This run uses the ASAP7 PDK with modified .lib files. The gates' delay, capacitance and power values were changed, so the results differ from those of the original ASAP7. The other PDK files (.lef, .gds, wire RC) are unchanged.

<file path="src/rtl/pmod_als_emu_if.sv">
// SPI link between an ALS reader (master) and the PmodALS emulator (slave).
// cs/sck are generated by the reader; sdo/sdo_oe are returned by the emulator.
interface pmod_als_emu_if;
  logic cs;
  logic sck;
  logic sdo;
  logic sdo_oe;

  modport master (
    output cs,
    output sck,
    input  sdo,
    input  sdo_oe
  );

  modport slave (
    input  cs,
    input  sck,
    output sdo,
    output sdo_oe
  );
endinterface

</file>
<file path="src/rtl/pmod_als_emu.sv">
// PmodALS (ADC081S021-style) SPI responder: per chip-select, shifts out
// LEAD_ZEROS zeros, then the captured value MSB first, then zeros.
module pmod_als_emu #(
  parameter int LEAD_ZEROS = 3,
  parameter int DATA_BITS  = 8
) (
  input  logic                 clk,
  input  logic                 rst_n,
  pmod_als_emu_if.slave        spi,
  input  logic [DATA_BITS-1:0] value,
  output logic                 busy,
  output logic                 frame_done,
  output logic                 frame_abort
);

  localparam int FRAME_BITS = LEAD_ZEROS + DATA_BITS;
  localparam logic [4:0] LAST_BIT_CNT = 5'(FRAME_BITS - 1);
  localparam logic [4:0] CNT_MAX      = 5'd31;

  typedef enum logic [1:0] {
    S_IDLE,
    S_SHIFT,
    S_TAIL
  } state_t;

  // [0],[1] synchronize; [2] is the history flop for edge detection
  logic [2:0] cs_sync_reg;
  logic [2:0] sck_sync_reg;

  state_t                  state_reg, state_next;
  logic [FRAME_BITS-1:0]   shift_reg, shift_next;
  logic [4:0]              bit_cnt_reg, bit_cnt_next;
  logic                    frame_done_reg, frame_done_next;
  logic                    frame_abort_reg, frame_abort_next;

  logic cs_fall;
  logic cs_rise;
  logic sck_fall;

  always_ff @(posedge clk or negedge rst_n) begin
    if (!rst_n) begin
      cs_sync_reg  <= 3'b111;
      sck_sync_reg <= 3'b000;
    end else begin
      cs_sync_reg  <= {cs_sync_reg[1:0], spi.cs};
      sck_sync_reg <= {sck_sync_reg[1:0], spi.sck};
    end
  end

  assign cs_fall  = cs_sync_reg[2] & ~cs_sync_reg[1];
  assign cs_rise  = ~cs_sync_reg[2] & cs_sync_reg[1];
  assign sck_fall = sck_sync_reg[2] & ~sck_sync_reg[1];

  always_ff @(posedge clk or negedge rst_n) begin
    if (!rst_n) begin
      state_reg       <= S_IDLE;
      shift_reg       <= '0;
      bit_cnt_reg     <= '0;
      frame_done_reg  <= 1'b0;
      frame_abort_reg <= 1'b0;
    end else begin
      state_reg       <= state_next;
      shift_reg       <= shift_next;
      bit_cnt_reg     <= bit_cnt_next;
      frame_done_reg  <= frame_done_next;
      frame_abort_reg <= frame_abort_next;
    end
  end

  always_comb begin
    state_next       = state_reg;
    shift_next       = shift_reg;
    bit_cnt_next     = bit_cnt_reg;
    frame_done_next  = 1'b0;
    frame_abort_next = 1'b0;

    case (state_reg)
      S_IDLE: begin
        // sck edges are meaningless while deselected, so only cs_fall matters
        if (cs_fall) begin
          shift_next   = {{LEAD_ZEROS{1'b0}}, value};
          bit_cnt_next = '0;
          state_next   = S_SHIFT;
        end
      end

      S_SHIFT: begin
        // cs_rise takes priority over a coincident sck_fall
        if (cs_rise) begin
          frame_abort_next = 1'b1;
          shift_next       = '0;
          bit_cnt_next     = '0;
          state_next       = S_IDLE;
        end else if (sck_fall) begin
          shift_next   = {shift_reg[FRAME_BITS-2:0], 1'b0};
          bit_cnt_next = bit_cnt_reg + 5'd1;
          if (bit_cnt_reg == LAST_BIT_CNT) begin
            state_next = S_TAIL;
          end
        end
      end

      S_TAIL: begin
        if (cs_rise) begin
          frame_done_next = 1'b1;
          shift_next      = '0;
          bit_cnt_next    = '0;
          state_next      = S_IDLE;
        end else if (sck_fall && (bit_cnt_reg != CNT_MAX)) begin
          bit_cnt_next = bit_cnt_reg + 5'd1;
        end
      end

      default: begin
        state_next   = S_IDLE;
        shift_next   = '0;
        bit_cnt_next = '0;
      end
    endcase
  end

  // The first leading zero is presented as soon as S_SHIFT is entered
  assign spi.sdo     = (state_reg == S_SHIFT) & shift_reg[FRAME_BITS-1];
  assign spi.sdo_oe  = (state_reg != S_IDLE);
  assign busy        = (state_reg != S_IDLE);
  assign frame_done  = frame_done_reg;
  assign frame_abort = frame_abort_reg;

endmodule
</file>
<file path="src/flat_wrapper.sv">
// flat-port wrapper written by rule: the top's interface ports become plain ports
module pmod_als_emu_flat 
#(
  parameter int LEAD_ZEROS = 3,
  parameter int DATA_BITS  = 8
)
  (clk, rst_n, value, busy, frame_done, frame_abort, spi_cs, spi_sck, spi_sdo, spi_sdo_oe);
  pmod_als_emu_if spi_i ();
  input  logic clk;
  input  logic rst_n;
  input  logic [DATA_BITS-1:0] value;
  output logic busy;
  output logic frame_done;
  output logic frame_abort;
  input wire logic [$bits(spi_i.cs)-1:0] spi_cs;
  input wire logic [$bits(spi_i.sck)-1:0] spi_sck;
  output wire logic [$bits(spi_i.sdo)-1:0] spi_sdo;
  output wire logic [$bits(spi_i.sdo_oe)-1:0] spi_sdo_oe;
  assign spi_i.cs = spi_cs;
  assign spi_i.sck = spi_sck;
  assign spi_sdo = spi_i.sdo;
  assign spi_sdo_oe = spi_i.sdo_oe;
  pmod_als_emu #(.LEAD_ZEROS(LEAD_ZEROS), .DATA_BITS(DATA_BITS)) u_core (.clk(clk), .rst_n(rst_n), .spi(spi_i), .value(value), .busy(busy), .frame_done(frame_done), .frame_abort(frame_abort));
endmodule
</file>
<file path="config.mk">
export PLATFORM = asap7
export DESIGN_NAME = pmod_als_emu_flat
export DESIGN_NICKNAME = d
export VERILOG_FILES = /design/src/rtl/pmod_als_emu_if.sv /design/src/rtl/pmod_als_emu.sv /design/src/flat_wrapper.sv
export SDC_FILE = /design/constraint.sdc
export NUM_CORES = 1
export LEC_CHECK = 0
export BC_NLDM_LIB_FILES = /design/modified/asap7sc7p5t_AO_RVT_FF_nldm_211120.lib /design/modified/asap7sc7p5t_INVBUF_RVT_FF_nldm_220122.lib /design/modified/asap7sc7p5t_OA_RVT_FF_nldm_211120.lib /design/modified/asap7sc7p5t_SIMPLE_RVT_FF_nldm_211120.lib /design/modified/asap7sc7p5t_SEQ_RVT_FF_nldm_220123.lib
export BUFFER_PORTS_ARGS = -buffer_cell BUFx3_ASAP7_75t_R
export CORE_MARGIN = 1
export CORE_UTILIZATION = 40
export CORNER = BC
export DETAILED_ROUTE_END_ITERATION = 16
export PLACE_DENSITY = 0.59
export SYNTH_ARGS = -nofsm -noshare
export SYNTH_HDL_FRONTEND = slang
export SYNTH_SLANG_ARGS = --single-unit
</file>
<file path="constraint.sdc">
# times in ps, capacitances in fF
create_clock -name clk -period 187 [get_ports clk]
set_input_delay 18.7 -clock clk [delete_from_list [all_inputs] [get_ports clk]]
set_output_delay 18.7 -clock clk [all_outputs]
set_load 0.5 [all_outputs]
</file>
<file path="asap7_excerpts/config.mk">
# Some lines of asap7/config.mk
# The design's config.mk overrides what is set with ?=.
export DONT_USE_CELLS          = *x1p*_ASAP7* *xp*_ASAP7*
export DONT_USE_CELLS          += SDF* ICG*
export MIN_ROUTING_LAYER       ?= M2
export MIN_CLK_ROUTING_LAYER   ?= M4
export MAX_ROUTING_LAYER       ?= M7
</file>
<file path="asap7_excerpts/tech.lef">
# Some lines of asap7/lef/asap7_tech_1x_201209.lef
LAYER M1
  TYPE ROUTING ;
  DIRECTION VERTICAL ;
  PITCH 0.036 ;
  WIDTH 0.018 ;
END M1
LAYER M2
  TYPE ROUTING ;
  DIRECTION HORIZONTAL ;
  WIDTH 0.018 ;
  PITCH 0.045 0.036 ;
END M2
LAYER M3
  TYPE ROUTING ;
  DIRECTION VERTICAL ;
  PITCH 0.036 ;
  WIDTH 0.018 ;
END M3
LAYER M4
  TYPE ROUTING ;
  DIRECTION HORIZONTAL ;
  PITCH 0.048 ;
  WIDTH 0.024 ;
END M4
LAYER M5
  TYPE ROUTING ;
  DIRECTION VERTICAL ;
  PITCH 0.048 ;
  WIDTH 0.024 ;
END M5
LAYER M6
  TYPE ROUTING ;
  DIRECTION HORIZONTAL ;
  PITCH 0.064 ;
  WIDTH 0.032 ;
END M6
LAYER M7
  TYPE ROUTING ;
  DIRECTION VERTICAL ;
  PITCH 0.064 ;
  WIDTH 0.032 ;
  TYPE ROUTING ;
  DIRECTION VERTICAL ;
END M7
# Some lines of asap7/lef/asap7sc7p5t_28_R_1x_220121a.lef
SITE asap7sc7p5t
  CLASS CORE ;
  SIZE 0.054 BY 0.270 ;
END asap7sc7p5t
</file>
<file path="asap7_excerpts/setRC.tcl">
# Some lines of asap7/setRC.tcl
# Resistance in kohm and capacitance in fF, per um of wire. Final timing uses extracted values instead.
set_layer_rc -layer M2 -resistance 4.62311E-02 -capacitance 1.84542E-01
set_layer_rc -layer M3 -resistance 3.63251E-02 -capacitance 1.53955E-01
set_layer_rc -layer M4 -resistance 2.03083E-02 -capacitance 1.89434E-01
set_layer_rc -layer M5 -resistance 1.93005E-02 -capacitance 1.71593E-01
set_layer_rc -layer M6 -resistance 1.18619E-02 -capacitance 1.76146E-01
set_layer_rc -layer M7 -resistance 1.25311E-02 -capacitance 1.47030E-01
set_wire_rc -signal -resistance 3.23151E-02 -capacitance 1.73323E-01
set_wire_rc -clock -resistance 5.13971E-02 -capacitance 1.44549E-01
</file>
<file path="asap7_excerpts/modified/cells.lib">
/* Modified .lib (not the original ASAP7 values) */
/* An excerpt, not the whole library; the values are the modified ones that the flow read. It holds,
   for a selection of cell families, the type with the most instances after synthesis (run 1). Some
   cells of the worst setup path after synthesis (run 1) are included. Delay tables are given for
   some arcs of that path, cut to the rows and columns near its slews and loads. Where several
   tables fit an arc's edges, the slowest sets its delay; tables that set no delay on this path are
   left out. Further tables are examples, with their first few index points only. All files have the
   units and conditions of the first. Other cells, attributes and tables are omitted. */
/* /design/modified/asap7sc7p5t_AO_RVT_FF_nldm_211120.lib (modified) */
library (asap7sc7p5t_AO_RVT_FF_nldm_211120) {
  delay_model : table_lookup;
  capacitive_load_unit (1,ff);
  leakage_power_unit : "1pW";
  time_unit : "1ps";
  voltage_unit : "1V";
  nom_voltage : 0.77;
  lu_table_template (delay_template_7x7_x1) {
    variable_1 : input_net_transition;
    variable_2 : total_output_net_capacitance;
  }
  power_lut_template (power_template_7x7_x1) {
    variable_1 : input_transition_time;
    variable_2 : total_output_net_capacitance;
  }
  cell (AO32x1_ASAP7_75t_R) {
    area : 0.11664;
    leakage_power () {
      value : 169.393;
    }
    pin (Y) {
      direction : output;
      function : "(A1 * A2 * A3) + (B1 * B2)";
      internal_power () {
        related_pin : "B2";
        when : "(!A1 * !A2 * !A3 * B1)";
        rise_power (power_template_7x7_x1) {
          index_1 ("5, 10, 20");
          index_2 ("0.72, 1.44");
          values ( \
            "0.137935, 0.142953", \
            "0.134009, 0.138677", \
            "0.13017, 0.131871" \
          );
        }
      }
    }
    pin (A1) {
      direction : input;
      capacitance : 0.505899;
    }
    pin (A2) {
      direction : input;
      capacitance : 0.427461;
    }
    pin (A3) {
      direction : input;
      capacitance : 0.470878;
    }
    pin (B1) {
      direction : input;
      capacitance : 0.442177;
    }
    pin (B2) {
      direction : input;
      capacitance : 0.403211;
    }
  }
  cell (AOI21x1_ASAP7_75t_R) {
    area : 0.11664;
    pin (Y) {
      direction : output;
      function : "(!A1 * !B) + (!A2 * !B)";
      timing () {
        related_pin : "A2";
        timing_sense : negative_unate;
        timing_type : combinational;
        cell_rise (delay_template_7x7_x1) {
          index_1 ("10, 20, 40");
          index_2 ("2.88, 5.76");
          values ( \
            "12.9247, 19.5018", \
            "15.0866, 21.7287", \
            "18.4324, 25.8512" \
          );
        }
      }
    }
    pin (A1) {
      direction : input;
      capacitance : 1.12821;
    }
    pin (A2) {
      direction : input;
      capacitance : 0.991691;
    }
    pin (B) {
      direction : input;
      capacitance : 1.12987;
    }
  }
  cell (AOI221x1_ASAP7_75t_R) {
    area : 0.20412;
    pin (Y) {
      direction : output;
      function : "(!A1 * !B1 * !C) + (!A1 * !B2 * !C) + (!A2 * !B1 * !C) + (!A2 * !B2 * !C)";
      timing () {
        related_pin : "C";
        timing_sense : negative_unate;
        timing_type : combinational;
        when : "(A1 * !A2 * B1 * !B2)";
        cell_fall (delay_template_7x7_x1) {
          index_1 ("20, 40");
          index_2 ("1.44, 2.88, 5.76, 11.52");
          values ( \
            "13.5646, 18.3949, 27.5041, 45.527", \
            "17.501, 23.6103, 33.3165, 51.354" \
          );
        }
      }
    }
    pin (A1) {
      direction : input;
      capacitance : 0.887853;
    }
    pin (A2) {
      direction : input;
      capacitance : 0.846035;
    }
    pin (B1) {
      direction : input;
      capacitance : 0.890033;
    }
    pin (B2) {
      direction : input;
      capacitance : 0.85285;
    }
    pin (C) {
      direction : input;
      capacitance : 0.86754;
    }
  }
}
/* /design/modified/asap7sc7p5t_INVBUF_RVT_FF_nldm_220122.lib (modified) */
library (asap7sc7p5t_INVBUF_RVT_FF_nldm_211120) {
  lu_table_template (delay_template_7x7_x1) {
    variable_1 : input_net_transition;
    variable_2 : total_output_net_capacitance;
  }
  power_lut_template (power_template_7x7_x1) {
    variable_1 : input_transition_time;
    variable_2 : total_output_net_capacitance;
  }
  cell (BUFx2_ASAP7_75t_R) {
    area : 0.0729;
    leakage_power () {
      value : 159.171;
    }
    pin (Y) {
      direction : output;
      function : "A";
      timing () {
        related_pin : "A";
        timing_sense : positive_unate;
        timing_type : combinational;
        cell_rise (delay_template_7x7_x1) {
          index_1 ("5, 10, 20");
          index_2 ("1.44, 2.88, 5.76");
          values ( \
            "9.36809, 11.0564, 14.0502", \
            "10.4938, 12.1778, 15.1734", \
            "12.4886, 14.1621, 17.1502" \
          );
        }
      }
    }
    pin (A) {
      direction : input;
      capacitance : 0.727073;
    }
  }
  cell (INVx1_ASAP7_75t_R) {
    area : 0.04374;
    leakage_power () {
      value : 69.4725;
    }
    pin (Y) {
      direction : output;
      function : "!A";
      timing () {
        related_pin : "A";
        timing_sense : negative_unate;
        timing_type : combinational;
        cell_fall (delay_template_7x7_x1) {
          index_1 ("20, 40, 80");
          index_2 ("0.72, 1.44, 2.88, 5.76");
          values ( \
            "7.51581, 10.2618, 14.5025, 21.4617", \
            "9.44453, 13.1469, 18.8812, 27.5224", \
            "11.7222, 16.6902, 24.2612, 35.9832" \
          );
        }
      }
      internal_power () {
        related_pin : "A";
        rise_power (power_template_7x7_x1) {
          index_1 ("5, 10");
          index_2 ("0.72, 1.44, 2.88");
          values ( \
            "0.16392, 0.168822, 0.172845", \
            "0.157827, 0.160777, 0.163763" \
          );
        }
      }
    }
    pin (A) {
      direction : input;
      capacitance : 0.74525;
    }
  }
}
/* /design/modified/asap7sc7p5t_OA_RVT_FF_nldm_211120.lib (modified) */
library (asap7sc7p5t_OA_RVT_FF_nldm_211120) {
  lu_table_template (delay_template_7x7_x1) {
    variable_1 : input_net_transition;
    variable_2 : total_output_net_capacitance;
  }
  cell (OA211x2_ASAP7_75t_R) {
    area : 0.11664;
    pin (Y) {
      direction : output;
      function : "(A1 * B * C) + (A2 * B * C)";
      timing () {
        related_pin : "C";
        timing_sense : positive_unate;
        timing_type : combinational;
        when : "(A1 * A2 * B)";
        cell_fall (delay_template_7x7_x1) {
          index_1 ("20, 40, 80");
          index_2 ("2.88, 5.76");
          values ( \
            "28.9453, 32.7734", \
            "34.8356, 38.6527", \
            "44.9999, 48.9798" \
          );
        }
      }
    }
    pin (A1) {
      direction : input;
      capacitance : 0.530343;
    }
    pin (A2) {
      direction : input;
      capacitance : 0.559011;
    }
    pin (B) {
      direction : input;
      capacitance : 0.428277;
    }
    pin (C) {
      direction : input;
      capacitance : 0.438316;
    }
  }
  cell (OAI21x1_ASAP7_75t_R) {
    area : 0.11664;
    leakage_power () {
      value : 190.475;
    }
    pin (Y) {
      direction : output;
      function : "(!A1 * !A2) + (!B)";
    }
    pin (A1) {
      direction : input;
      capacitance : 1.21443;
    }
    pin (A2) {
      direction : input;
      capacitance : 1.05734;
    }
    pin (B) {
      direction : input;
      capacitance : 1.35131;
    }
  }
}
/* /design/modified/asap7sc7p5t_SIMPLE_RVT_FF_nldm_211120.lib (modified) */
library (asap7sc7p5t_SIMPLE_RVT_FF_nldm_250407) {
  lu_table_template (delay_template_7x7) {
    variable_1 : input_net_transition;
    variable_2 : total_output_net_capacitance;
  }
  cell (AND2x2_ASAP7_75t_R) {
    area : 0.08748;
    cell_leakage_power : 178.21;
    leakage_power () {
      value : 178.21;
    }
    pin (Y) {
      direction : output;
      function : "(A * B)";
      timing () {
        related_pin : "A";
        timing_sense : positive_unate;
        timing_type : combinational;
        cell_rise (delay_template_7x7) {
          index_1 ("5, 10");
          index_2 ("1.44, 2.88, 5.76");
          values ( \
            "8.35609, 9.7869, 12.2551", \
            "8.91383, 10.3433, 12.8082" \
          );
        }
      }
    }
    pin (A) {
      direction : input;
      capacitance : 0.723875;
    }
    pin (B) {
      direction : input;
      capacitance : 0.738574;
    }
  }
  cell (NAND2x1_ASAP7_75t_R) {
    area : 0.08748;
    cell_leakage_power : 89.818;
    leakage_power () {
      value : 89.818;
    }
    pin (Y) {
      direction : output;
      function : "(!A) + (!B)";
      timing () {
        related_pin : "A";
        timing_sense : negative_unate;
        timing_type : combinational;
        cell_rise (delay_template_7x7) {
          index_1 ("5, 10");
          index_2 ("0.72, 1.44");
          values ( \
            "5.42846, 6.83004", \
            "6.57579, 7.98574" \
          );
        }
      }
    }
    pin (A) {
      direction : input;
      capacitance : 1.39188;
    }
    pin (B) {
      direction : input;
      capacitance : 1.39391;
    }
  }
  cell (NOR2x1_ASAP7_75t_R) {
    area : 0.08748;
    cell_leakage_power : 81.6538;
    leakage_power () {
      value : 81.6538;
    }
    pin (Y) {
      direction : output;
      function : "(!A * !B)";
    }
    pin (A) {
      direction : input;
      capacitance : 1.50343;
    }
    pin (B) {
      direction : input;
      capacitance : 1.52378;
    }
  }
  cell (NOR2x2_ASAP7_75t_R) {
    area : 0.1458;
    pin (Y) {
      direction : output;
      function : "(!A * !B)";
      timing () {
        related_pin : "B";
        timing_sense : negative_unate;
        timing_type : combinational;
        cell_rise (delay_template_7x7) {
          index_1 ("10, 20, 40");
          index_2 ("1.44, 2.88");
          values ( \
            "7.85437, 10.0585", \
            "9.7204, 12.64", \
            "12.2244, 16.0091" \
          );
        }
      }
    }
    pin (A) {
      direction : input;
      capacitance : 2.90947;
    }
    pin (B) {
      direction : input;
      capacitance : 3.07268;
    }
  }
  cell (OR3x1_ASAP7_75t_R) {
    area : 0.08748;
    cell_leakage_power : 166.727;
    leakage_power () {
      value : 166.727;
    }
    pin (Y) {
      direction : output;
      function : "(A) + (B) + (C)";
      timing () {
        related_pin : "A";
        timing_sense : positive_unate;
        timing_type : combinational;
        cell_rise (delay_template_7x7) {
          index_1 ("5, 10");
          index_2 ("0.72, 1.44, 2.88");
          values ( \
            "7.38929, 8.92891, 11.8147", \
            "8.43023, 9.9718, 12.8631" \
          );
        }
      }
    }
    pin (A) {
      direction : input;
      capacitance : 0.751749;
    }
    pin (B) {
      direction : input;
      capacitance : 0.705165;
    }
    pin (C) {
      direction : input;
      capacitance : 0.743208;
    }
  }
  cell (TIEHIx1_ASAP7_75t_R) {
    area : 0.04374;
    cell_leakage_power : 1.88536;
    leakage_power () {
      value : 1.88536;
    }
    pin (H) {
      direction : output;
      function : "1";
    }
  }
  cell (XOR2x2_ASAP7_75t_R) {
    area : 0.16038;
    cell_leakage_power : 189.264;
    leakage_power () {
      value : 189.264;
    }
    pin (Y) {
      direction : output;
      function : "(A * !B) + (!A * B)";
      timing () {
        related_pin : "A";
        timing_sense : non_unate;
        timing_type : combinational;
        cell_rise (delay_template_7x7) {
          index_1 ("5, 10");
          index_2 ("1.44, 2.88, 5.76");
          values ( \
            "15.7255, 17.4855, 20.4814", \
            "16.7244, 18.4872, 21.4825" \
          );
        }
      }
    }
    pin (A) {
      direction : input;
      capacitance : 1.08545;
    }
    pin (B) {
      direction : input;
      capacitance : 1.1791;
    }
  }
}
/* /design/modified/asap7sc7p5t_SEQ_RVT_FF_nldm_220123.lib (modified) */
library (asap7sc7p5t_SEQ_RVT_FF_nldm_220123) {
  lu_table_template (delay_template_7x7) {
    variable_1 : input_net_transition;
    variable_2 : total_output_net_capacitance;
  }
  power_lut_template (passive_power_template_7x1) {
    variable_1 : input_transition_time;
  }
  cell (DFFASRHQNx1_ASAP7_75t_R) {
    area : 0.37908;
    leakage_power () {
      value : 213.552;
    }
    pin (QN) {
      direction : output;
      function : "IQN";
      timing () {
        related_pin : "CLK";
        timing_sense : non_unate;
        timing_type : rising_edge;
        cell_rise (delay_template_7x7) {
          index_1 ("5, 10");
          index_2 ("5.76, 11.52");
          values ( \
            "30.231, 39.1211", \
            "31.0551, 39.9651" \
          );
        }
      }
    }
    pin (CLK) {
      direction : input;
      capacitance : 0.623908;
      internal_power () {
        when : "(!D * !RESETN * !SETN * !QN)";
        rise_power (passive_power_template_7x1) {
          index_1 ("5, 10, 20");
          values ( \
            "0.625515, 0.616464, 0.607698" \
          );
        }
      }
    }
    pin (D) {
      direction : input;
      capacitance : 0.773052;
    }
    pin (RESETN) {
      direction : input;
      capacitance : 0.995607;
    }
    pin (SETN) {
      direction : input;
      capacitance : 1.44393;
    }
    ff (IQN,IQNN) {
      clear : "!SETN";
      clocked_on : "CLK";
      next_state : "!D";
      preset : "!RESETN";
    }
  }
}
</file>
The following results are with the modified .lib, not the original.
======== Word-level counts from Yosys, hierarchy flattened ========
Index checks and enable logic that the tools add are counted.
word-level totals
  flip-flop bits (word level) ............. 26
  word-level logic and storage cells ...... 50
  input bits .............................. 12
  output and inout port bits .............. 5
cells by class
  equality and inequality tests ........... 9
  mux-type cells .......................... 20
  bitwise logic cells ..................... 7
  add/sub/neg operators ................... 1
  reductions and logical operators ........ 6
operators by type and width
  operator               number
  $mux W11               4
  $pmux W11 S3           1
  $mux W5                5
  $pmux W5 S3            1
  $mux W2                5
  $ne A3 B1 Y1 const B   3
  $pmux W2 S3            1
  $reduce_and A3 Y1      2
  $add A5 B1 Y5 const B  1
  $eq A5 B4 Y1 const B   1
  $ne A5 B5 Y1 const B   1
  $and A1 B1 Y1          4
  $ne A2 B1 Y1 const B   2
  $reduce_and A4 Y1      1
  $mux W1                3
  $not A1 Y1             3
  $eq A2 B1 Y1 const B   1
  $eq A2 B2 Y1 const B   1
  $logic_not A2 Y1       1
  $reduce_bool A2 Y1     1
  $logic_and A1 B1 Y1    1

======== Logic depth before layout (Yosys ltp) ========
Gate-level depths: netlist (run 1).
  word-level depth ........................ 6
  depth in mapped cells ................... 8
  mapped depth without buffers ............ 5

======== Least setup slack after synthesis (run 1) ========
Ideal clock, no wire load.
  kind .................................... reg-to-reg
  from .................................... reg u_core.cs_sync_reg[2]
  to ...................................... reg u_core.state_reg[0]
  cell stages (with the launch flop) ...... 6
  data required time ...................... 179.0 ps
  library setup time ...................... 8.0 ps
  buffers on the path ..................... 0
  data arrival time ....................... 130.6 ps
  setup slack ............................. 48.4 ps
  clock period less this slack ............ 138.6 ps
  cell sequence ........................... DFFASRHQNx1 > INVx1 > AOI21x1 > AOI221x1 > OA211x2 > NOR2x2
on the way
  longest elaborated chain between the ends .. 4
  elaborated cells on any way between the ends .. 10
  classes of those cells .................. eq/ne (4); mux (2); bitwise (3); reduce/logical (1)
RTL lines
  what                                                        line                source
  start, declared                                             pmod_als_emu.sv:27  logic [2:0] cs_sync_reg;
  start signal, assigned                                      pmod_als_emu.sv:45  cs_sync_reg <= {cs_sync_reg[1:0], spi.cs};
  $not A1 Y1                                                  pmod_als_emu.sv:51  assign cs_rise = ~cs_sync_reg[2] & cs_sync_reg[1];
  $and A1 B1 Y1                                               pmod_als_emu.sv:51
  $ne A3 B1 Y1 (no line) (tied with other cells)              -
  $reduce_and A4 Y1 (no line) or $pmux W2 S3 (tied branches)  -
  end signal, assigned                                        pmod_als_emu.sv:62  state_reg <= state_next;
  end, declared                                               pmod_als_emu.sv:30  state_t state_reg, state_next;
Several ways; a longest one is shown, not always the timed one.
A chain may end at the register's enable or synchronous reset.

======== Worst setup path after layout (run 1) ========
  from .................................... reg u_core.state_reg[1]
  to ...................................... reg u_core.bit_cnt_reg[1]
on the way
  longest elaborated chain between the ends .. 3
  elaborated cells on any way between the ends .. 8
  classes of those cells .................. eq/ne (5); mux (1); reduce/logical (2)
RTL lines
  what                                                    line                source
  $eq A2 B2 Y1 (tied with other cells)                    pmod_als_emu.sv:77  case (state_reg)
  $ne A3 B1 Y1 (no line) or $ne A2 B1 Y1 (tied branches)  -
  $reduce_and A3 Y1 (no line)                             -
  end signal, assigned                                    pmod_als_emu.sv:64  bit_cnt_reg <= bit_cnt_next;
  end, declared                                           pmod_als_emu.sv:32  logic [4:0] bit_cnt_reg, bit_cnt_next;
Several ways; a longest one is shown, not always the timed one.

======== The excerpt's cells in the synthesized netlist (run 1) ========
instances and area
  cell              number  area of all instances (µm²)
  DFFASRHQNx1       26      9.856
  INVx1             22      0.962
  AO32x1            13      1.516
  AND2x2            9       0.787
  NOR2x1            6       0.525
  OR3x1             6       0.525
  NAND2x1           4       0.350
  OAI21x1           3       0.350
  BUFx2             3       0.219
  AOI221x1          1       0.204
  XOR2x2            1       0.160
  NOR2x2            1       0.146
  AOI21x1           1       0.117
  OA211x2           1       0.117
  TIEHIx1           1       0.044
  other types (14)  35      3.703
  total             133     19.581

======== Cell delays on the worst setup path before layout (run 1) ========
Ideal clock, no wire load.
start of the path
  kind .................................... reg-to-reg
  clock arrival at the launching flip-flop .. 0.0 ps
arcs
  cell         pins     edge in and out  input transition (ps)  output load (fF)  cell delay (ps)
  DFFASRHQNx1  CLK->QN  rise->rise       0.0                    6.18              30.0
  INVx1        A->Y     rise->fall       24.9                   1.63              11.6
  AOI21x1      A2->Y    fall->rise       14.1                   4.13              16.7
  AOI221x1     C->Y     rise->fall       26.6                   5.04              27.1
  OA211x2      C->Y     fall->fall       51.1                   3.07              37.9
  NOR2x2       B->Y     fall->rise       13.3                   0.77              7.3
at the end point
  data arrival time ....................... 130.6 ps
  data required time ...................... 179.0 ps
  setup slack ............................. 48.4 ps

The following results are with the modified .lib, not the original.
==> out/qor.yml, run 1 <==
run_status:
  status: "complete, no violations"
global_routing:
  grt_max_degree: 27
  m4_usage: 0.0136
  busiest_layer: "M2"
  use_m2: 0.127
  gr-usage-all-layers: 0.0563
  grt_pass1_wl_um: 579
  grt_use_m3: 0.115
  grt_pass1_vias: 1302
  grt_overflow: 0
drt:
  viasPerCell: 6.16
  ant_nets: 0
  firstDrtPassIters: 4
  wl_m2_um: 127
  wl_m4_um: 27
  drc: 0
  wirelength_um: 338
  vias: 1424
  initialDrtViolationCount: 33
  route.m3.wl_um: 172
  routedWlPerCell_um: 1.46
sta:
  rsz0062_at_grt: "false"
  worstMarginPinSlew_ps: 54.0
  hold_viol: 0
  max_slew_margin: 0.831
  maxSlewViolCount: 0
  finalSetupViolations: 0
  finClkSkew_ps: 4.37
  period_needed_ps: 154
  holdWs_ps: 4.57
  setup_tns_ps: 0
  finalCritPeriodShare: 0.824
  clock.fmax_ghz: 6.49
layout:
  postLayoutCoreUtil: 0.513
  largest_register_ff_count: 11
  antennaDiodeCount: 0
  layout_common_cells: "DFFASRHQNx1 (26), TIEHIx1 (26), INVx1 (22)"
  fin_area_um2: 24.1
  num-nets-final: 194
  area.growth.synth_to_final_pct: 23.1
  nFillCells: 259
  drive_above_1_share: 0.271
floorplanning:
  dieArea_um2: 80.9
  die_y_um: 9.00
  core_um2: 47.0
  initial_core_util: 0.416
  fp.dieW_um: 9.00
  pin_count: 17
  rows: 25
placement:
  dp_hpwl_um: 250
  place.gp.congestion: 0.507
  io_buffers: 16
  place_area_um2: 23.3
synth:
  syn_area_um2: 19.6
  synth_seq_area_share: 0.503
  ys_warn_count: 1
  synth_seq_cells: 26
  avgSynthCellArea_um2: 0.147
  synth_cell_types: 29
  netlist_instances: 133
critical_path:
  required_ps: 208
  startpoint: "u_core.state_reg[1]$_DFFE_PN0P_"
  setup.worst_path.end_class: "flip-flop"
  r2r_slack_ps: 33
  r2r-start: "u_core.state_reg[1]$_DFFE_PN0P_"
  worstSetupPathType: "flip-flop to flip-flop"
  cp.arrival_ps: 175
  path_max_fanout: 13
  critPathLaunchType: "flip-flop"
cts:
  numCtsBuffers: 3
  clk_pin_slew_ps: 30
  clock-sinks: 26
  cts_max_level: 1
  post-cts-setup-buffers: 0
  cts_buffer_depth: 2
  tritoncts: "done"
  clk_latency_ps: 30
  root_buffer: "BUFx2"
hold_path:
  holdCritPathClass: "input pin to flip-flop"
  min-delay-start: "spi_cs"
power_and_ir_drop:
  ir_drop_mv: 7.65
  power_leakage_nw: 17.8
  p_per_area_nw_per_um2: 42600
flow_run:
  cap_violations: 0
==> path summary, 6_finish.rpt <==
path	to	depth (start not counted)
worst max-delay path	u_core.bit_cnt_reg[1]$_DFFE_PN0P_	6
worst min-delay path	u_core.cs_sync_reg[0]$_DFF_PN1_	3
worst max register to register	u_core.bit_cnt_reg[1]$_DFFE_PN0P_	6
worst min register to register	u_core.cs_sync_reg[1]$_DFF_PN1_	1
max in group asynchronous	u_core.cs_sync_reg[0]$_DFF_PN1_	2
min in group asynchronous	u_core.sck_sync_reg[2]$_DFF_PN0_	2
==> where the power goes <==
part,internal (W),total [W],switching (W)
sequential,0.000442,0.000481,0.0000385
combinational,0.000213,0.000420,0.000207
clock,0.0000514,0.000126,0.0000746
==> per-layer routing <==
layer | part of all wire | vias up
M1 | - | 529
M2 | 0.38 | 795
M3 | 0.51 | 86
M4 | 0.080 | 14
M5 | 0.033 | 0
M6 | 0 | 0
M7 | 0 | -
==> timing repair <==
action	4_1_cts	5_1_grt
endpoints found under the hold margin	6	0
resized for setup	0	0
hold buffers	5	0
==> cells in the mapped netlist <==
cell type	number	area share
INVx3	1	0.0037
AOI22x1	1	0.0074
AND3x1	5	0.022
BUFx6f	1	0.0074
AND5x1	1	0.0060
TIEHIx1	1	0.0022
OA211x2	1	0.0060
XOR2x2	1	0.0082
OR3x1	6	0.027
DFFASRHQNx1	26	0.50
NAND2x1	4	0.018
INVx1	22	0.049
NAND2x2	2	0.015
OR4x1	1	0.0052
AND2x2	9	0.040
OR2x2	3	0.013
AO21x1	10	0.045
AOI221x1	1	0.010
AND4x1	2	0.010
NOR2x1	6	0.027
BUFx3	2	0.0089
AOI211x1	3	0.027
NOR2x2	1	0.0074
BUFx2	3	0.011
OA21x2	2	0.010
AOI21x1	1	0.0060
OAI21x1	3	0.018
AO32x1	13	0.077
AO221x1	1	0.0074
==> critical path, stage by stage (launching register included) <==
cell	delay [ps]
DFFASRHQNx1	43
NAND2x2	15
AOI21x1	14
AO221x1	30
BUFx3	16
NAND2x1	8
AO32x1	17
==> kinds of logic after synthesis <==
| logic type | synth area share |
|---|---|
| and+or+nand+nor | 0.191 |
| AOI/OAI and AO/OA | 0.214 |
| buffers and inverters | 0.0804 |
| DFF | 0.503 |
| xor gates and xnor gates | 0.00819 |
| other | 0.00223 |
==> final cells by class <==
class / count / area (um2) / area share
Clock buffer: 4 / 0.394 / 0.0163
Inverter: 23 / 1.04 / 0.0430
Multi-Input combinational cell: 77 / 8.11 / 0.336
Sequential cell: 26 / 9.86 / 0.409
Tap cell: 50 / 1.46 / 0.0605
Tie cell: 26 / 1.14 / 0.0472
Timing Repair Buffer: 25 / 2.11 / 0.0877
==> stage by stage <==
| stage | total power, W | worst slack, ps | instances |
|---|---|---|---|
| final | 0.00103 | 33.0 | 231 |
| after global placement | 0.000904 | 41.0 | 222 |
| after floorplan | 0.000851 | 48.4 | 158 |
| after detailed placement | 0.000908 | 38.5 | 222 |
| after CTS | 0.00103 | 35.4 | 231 |
| after global routing | 0.00105 | 31.0 | 231 |
(Power assumes the default switching activity.)
==> inputs of run 2 (changes only) <==
==> constraint.sdc (replaced) <==
# times in ps, capacitances in fF
create_clock -name clk -period 160 [get_ports clk]
set_input_delay 16 -clock clk [delete_from_list [all_inputs] [get_ports clk]]
set_output_delay 16 -clock clk [all_outputs]
set_load 0.5 [all_outputs]
The following results are with the modified .lib, not the original.
==> out/qor.yml, run 2 (synthesis results as in run 1) <==
sta:
  worstMarginPinSlew_ps: 58.3
  maxSlewViolCount: 0
  setup_tns_ps: 0
  finalCritPeriodShare: 0.941
  max_slew_margin: 0.818
  finalSetupViolations: 0
  finClkSkew_ps: 3.05
  clock.fmax_ghz: 6.64
  hold_viol: 0
  rsz0062_at_grt: "false"
  period_needed_ps: 151
critical_path:
  cp.arrival_ps: 174
  critPathSlowestCell: "AO221x1"
  required_ps: 183
  critPathLaunchType: "flip-flop"
  cp_cell_sequence: "BUFx3 -> NAND2x2 -> AOI21x1 -> AO221x1 -> BUFx3 -> NAND2x1 -> AO32x1"
  setup.worst_path.end_class: "flip-flop"
  worstSetupPathType: "flip-flop to flip-flop"
  slowest_delay_ps: 34
  path_max_fanout: 11
  cpMostUsedCell: "BUFx3"
global_routing:
  grt_pass1_vias: 1377
  use_m2: 0.124
  gr-usage-all-layers: 0.0595
  grt_max_degree: 27
  m4_usage: 0.0147
  grt_overflow: 0
  busiest_layer: "M3"
  grt_use_m3: 0.128
  grt_pass1_wl_um: 604
flow_run:
  cap_violations: 0
floorplanning:
  die_y_um: 9.00
  initial_core_util: 0.416
  pin_count: 17
  rows: 25
  fp.dieW_um: 9.00
  dieArea_um2: 80.9
  core_um2: 47.0
placement:
  dp_hpwl_um: 276
  io_buffers: 16
  place.gp.congestion: 0.516
cts:
  cts_buffer_depth: 2
  clock-sinks: 26
  clk_latency_ps: 29
  root_buffer: "BUFx2"
  clk_pin_slew_ps: 26
  cts_max_level: 1
  post-cts-setup-buffers: 0
  numCtsBuffers: 3
  tritoncts: "done"
layout:
  num-nets-final: 195
  layout_common_cells: "DFFASRHQNx1 (26), TIEHIx1 (26), INVx1 (22)"
  nFillCells: 271
  antennaDiodeCount: 0
  area.growth.synth_to_final_pct: 22.6
  largest_register_ff_count: 11
  drive_above_1_share: 0.271
drt:
  ant_nets: 0
  wirelength_um: 358
  vias: 1356
  drc: 0
  viasPerCell: 5.87
  initialDrtViolationCount: 19
  routedWlPerCell_um: 1.55
  firstDrtPassIters: 2
run_status:
  status: "complete, no violations"
hold_path:
  holdCritPathClass: "input pin to flip-flop"
power_and_ir_drop:
  p_per_area_nw_per_um2: 48100
  power_leakage_nw: 17.8
  ir_drop_mv: 8.88
  fin_total_pwr_w: 0.00116
-- run 2: path summary, 6_finish.rpt --
kind                                            startpoint                                 to  slack, ps  depth (start not counted)
hold / removal                                      spi_cs    u_core.cs_sync_reg[0]$_DFF_PN1_          4                          3
min in group asynchronous                            rst_n   u_core.sck_sync_reg[2]$_DFF_PN0_          5                          2
setup reg to reg           u_core.state_reg[0]$_DFFE_PN0P_  u_core.bit_cnt_reg[1]$_DFFE_PN0P_          9                          7
max in group asynchronous                            rst_n    u_core.cs_sync_reg[0]$_DFF_PN1_        132                          2
hold reg to reg            u_core.cs_sync_reg[0]$_DFF_PN1_    u_core.cs_sync_reg[1]$_DFF_PN1_         19                          1
setup / recovery           u_core.state_reg[0]$_DFFE_PN0P_  u_core.bit_cnt_reg[1]$_DFFE_PN0P_          9                          7
-- run 2: power by group --
part | switching, W | internal [W] | total, W
sequential | 0.0000434 | 0.000517 | 0.000560
clock | 0.0000806 | 0.0000290 | 0.000110
combinational | 0.000243 | 0.000244 | 0.000487
total | 0.000367 | 0.000790 | 0.00116
-- run 2: area by class of cell --
class | count | area, um2 | share of cell area
Clock buffer | 3 | 0.219 | 0.00911
Sequential cell | 26 | 9.86 | 0.410
Multi-Input combinational cell | 77 | 8.11 | 0.338
Inverter | 23 | 1.04 | 0.0431
Timing Repair Buffer | 26 | 2.20 | 0.0917
Tap cell | 50 | 1.46 | 0.0607
Tie cell | 26 | 1.14 | 0.0474
-- run 2: critical path, delay by kind of cell (launching register included) --
family	cells	cell delay, ps
AO/OA/AOI/OAI	3	64
buffers and inverters	2	33
flip-flops	1	25
AND/OR/NAND/NOR	2	18
-- run 2: through the flow --
step           std cells  utilization  cell area, um2  worst slack, ps  hold WS (ps)
2_1_floorplan        158            -            20.7             21.4          2.07
3_3_place_gp         223        0.498            23.4             16.1          18.0
3_5_place_dp         223        0.498            23.4             12.2          18.1
4_1_cts              231        0.511            24.0             11.1          3.71
5_1_grt              231        0.511            24.0             4.83          2.67
6_report             231        0.511            24.0             9.42          4.45
-- run 2: per-layer routing --
metal  routed length [um]  up-vias
M1                      -      530
M2                    128      741
M3                    187       71
M4                     29       14
M5                     12        0
M6                      0        0
M7                      0        -
-- run 2: what timing repair did --
item	4_1_cts	5_1_grt
gates resized for setup	0	0
hold buffers	5	0
hold endpoints to repair	15	0
==> inputs of run 3 (changes only) <==
--- a/config.mk
+++ b/config.mk
@@ -7,11 +7,12 @@
 export LEC_CHECK = 0
 export BC_NLDM_LIB_FILES = /design/modified/asap7sc7p5t_AO_RVT_FF_nldm_211120.lib /design/modified/asap7sc7p5t_INVBUF_RVT_FF_nldm_220122.lib /design/modified/asap7sc7p5t_OA_RVT_FF_nldm_211120.lib /design/modified/asap7sc7p5t_SIMPLE_RVT_FF_nldm_211120.lib /design/modified/asap7sc7p5t_SEQ_RVT_FF_nldm_220123.lib
 export BUFFER_PORTS_ARGS = -buffer_cell BUFx3_ASAP7_75t_R
+export CORE_ASPECT_RATIO = 1.1
 export CORE_MARGIN = 1
 export CORE_UTILIZATION = 40
 export CORNER = BC
 export DETAILED_ROUTE_END_ITERATION = 16
-export PLACE_DENSITY = 0.59
+export RECOVER_POWER = 50
 export SYNTH_ARGS = -nofsm -noshare
 export SYNTH_HDL_FRONTEND = slang
 export SYNTH_SLANG_ARGS = --single-unit
The following results are with the modified .lib, not the original.
==> out/qor.yml, run 3 (synthesis results as in run 1) <==
run_status:
  status: "complete, no violations"
layout:
  layout_common_cells: "DFFASRHQNx1 (26), TIEHIx1 (26), INVx1 (22)"
  antennaDiodeCount: 0
  nFillCells: 252
  postLayoutCoreUtil: 0.517
  seq_area_um2: 9.86
  multiInputGateArea_um2: 8.11
  fin_cells: 234
  area.growth.synth_to_final_pct: 23.2
  largest_register_ff_count: 11
  drive_above_1_share: 0.275
  num-nets-final: 196
critical_path:
  ff2ff_path_depth: 6
  worstSetupPathType: "flip-flop to flip-flop"
  required_ps: 186
  r2r-start: "u_core.cs_sync_reg[2]$_DFF_PN1_"
  r2r_slack_ps: 16
  cp.arrival_ps: 170
  setup.worst_path.end_class: "flip-flop"
  path_max_fanout: 5
  critPathLaunchType: "flip-flop"
  r2r_end: "u_core.bit_cnt_reg[2]$_DFFE_PN0P_"
drt:
  wirelength_um: 345
  routedWlPerCell_um: 1.47
  viasPerCell: 5.87
  initialDrtViolationCount: 44
  vias: 1374
  drc: 0
  firstDrtPassIters: 3
  ant_nets: 0
sta:
  max_slew_margin: 0.763
  finClkSkew_ps: 3.37
  period_needed_ps: 144
  hold_viol: 0
  maxSlewViolCount: 0
  holdWs_ps: 3.98
  worstMarginPinSlew_ps: 75.9
  finalSetupViolations: 0
  clock.fmax_ghz: 6.96
  finalCritPeriodShare: 0.898
  setup_tns_ps: 0
  rsz0062_at_grt: "false"
placement:
  place.gp.congestion: 0.548
  dp_hpwl_um: 265
  io_buffers: 16
  dp.cells: 226
global_routing:
  grt_pass1_wl_um: 593
  m4_usage: 0.0161
  gr-usage-all-layers: 0.0565
  use_m2: 0.117
  grt_max_degree: 27
  grt_overflow: 0
  grt_pass1_vias: 1362
  grt_use_m3: 0.123
  busiest_layer: "M3"
power_and_ir_drop:
  p_per_area_nw_per_um2: 48500
  power_leakage_nw: 17.8
  ir_drop_mv: 7.50
  fin_total_pwr_w: 0.00117
floorplanning:
  rows: 26
  core_um2: 46.6
  fp.dieW_um: 8.67
  pin_count: 17
  dieArea_um2: 81.0
  die_y_um: 9.34
  initial_core_util: 0.420
cts:
  clk_latency_ps: 29
  root_buffer: "BUFx2"
  tritoncts: "done"
  ctsResizeCount: 0
  numCtsBuffers: 3
  cts_buffer_depth: 2
  clk_pin_slew_ps: 26
  cts_max_level: 1
  cts_hold_buf: 5
  clock-sinks: 26
  post-cts-setup-buffers: 0
hold_path:
  holdCritPathClass: "input pin to flip-flop"
  min-delay-start: "value[0]"
  hold_end: "u_core.shift_reg[0]$_DFFE_PN0P_"
  min_path_cells: 3
flow_run:
  cap_violations: 0
[run 3: how the worst max path moves through the flow]
stage / from / end / slack [ps] / depth (start not counted)
after floorplan: u_core.cs_sync_reg[2]$_DFF_PN1_ / u_core.state_reg[0]$_DFFE_PN0P_ / 21 / 5
after global placement: u_core.state_reg[0]$_DFFE_PN0P_ / u_core.bit_cnt_reg[2]$_DFFE_PN0P_ / 23 / 7
after detailed placement: u_core.state_reg[0]$_DFFE_PN0P_ / u_core.bit_cnt_reg[2]$_DFFE_PN0P_ / 21 / 7
after CTS: u_core.cs_sync_reg[2]$_DFF_PN1_ / u_core.bit_cnt_reg[2]$_DFFE_PN0P_ / 18 / 6
after global routing: u_core.cs_sync_reg[2]$_DFF_PN1_ / u_core.bit_cnt_reg[2]$_DFFE_PN0P_ / 13 / 6
final: u_core.cs_sync_reg[2]$_DFF_PN1_ / u_core.bit_cnt_reg[2]$_DFFE_PN0P_ / 16 / 6
[run 3: power by group]
group          total [W]  internal [W]  switching (W)  leakage, nW
registers       0.000561      0.000517      0.0000448         3.18
clock network   0.000110     0.0000290      0.0000808        0.239
logic           0.000498      0.000255       0.000243         14.3
total            0.00117      0.000801       0.000369         17.8
[run 3: final cells by class]
cell class | instances | area share
Inverter | 23 | 0.0429
Timing Repair Buffer | 27 | 0.0931
Tie cell | 26 | 0.0472
Clock buffer | 3 | 0.00907
Sequential cell | 26 | 0.409
Tap cell | 52 | 0.0629
Multi-Input combinational cell | 77 | 0.336
[run 3: layer usage]
layer	vias to the layer above	routed length, um
M6	0	0
M4	10	30
M1	532	-
M7	-	0
M3	76	184
M2	756	123
M5	0	7
[run 3: worst max-delay path: stages (launching register included)]
cell         delay, ps
DFFASRHQNx1         34
INVx1               14
AOI21x1             15
AO221x1             29
BUFx3               14
AO32x1              20
AO21x1              13
[run 3: metrics by stage]
step           instance area (um2)  setup slack (ps)
6_report                      24.1              16.4
5_1_grt                       24.1              13.0
4_1_cts                       24.2              17.9
3_5_place_dp                  23.6              21.0
3_3_place_gp                  23.6              22.8
2_1_floorplan                 20.7              21.4
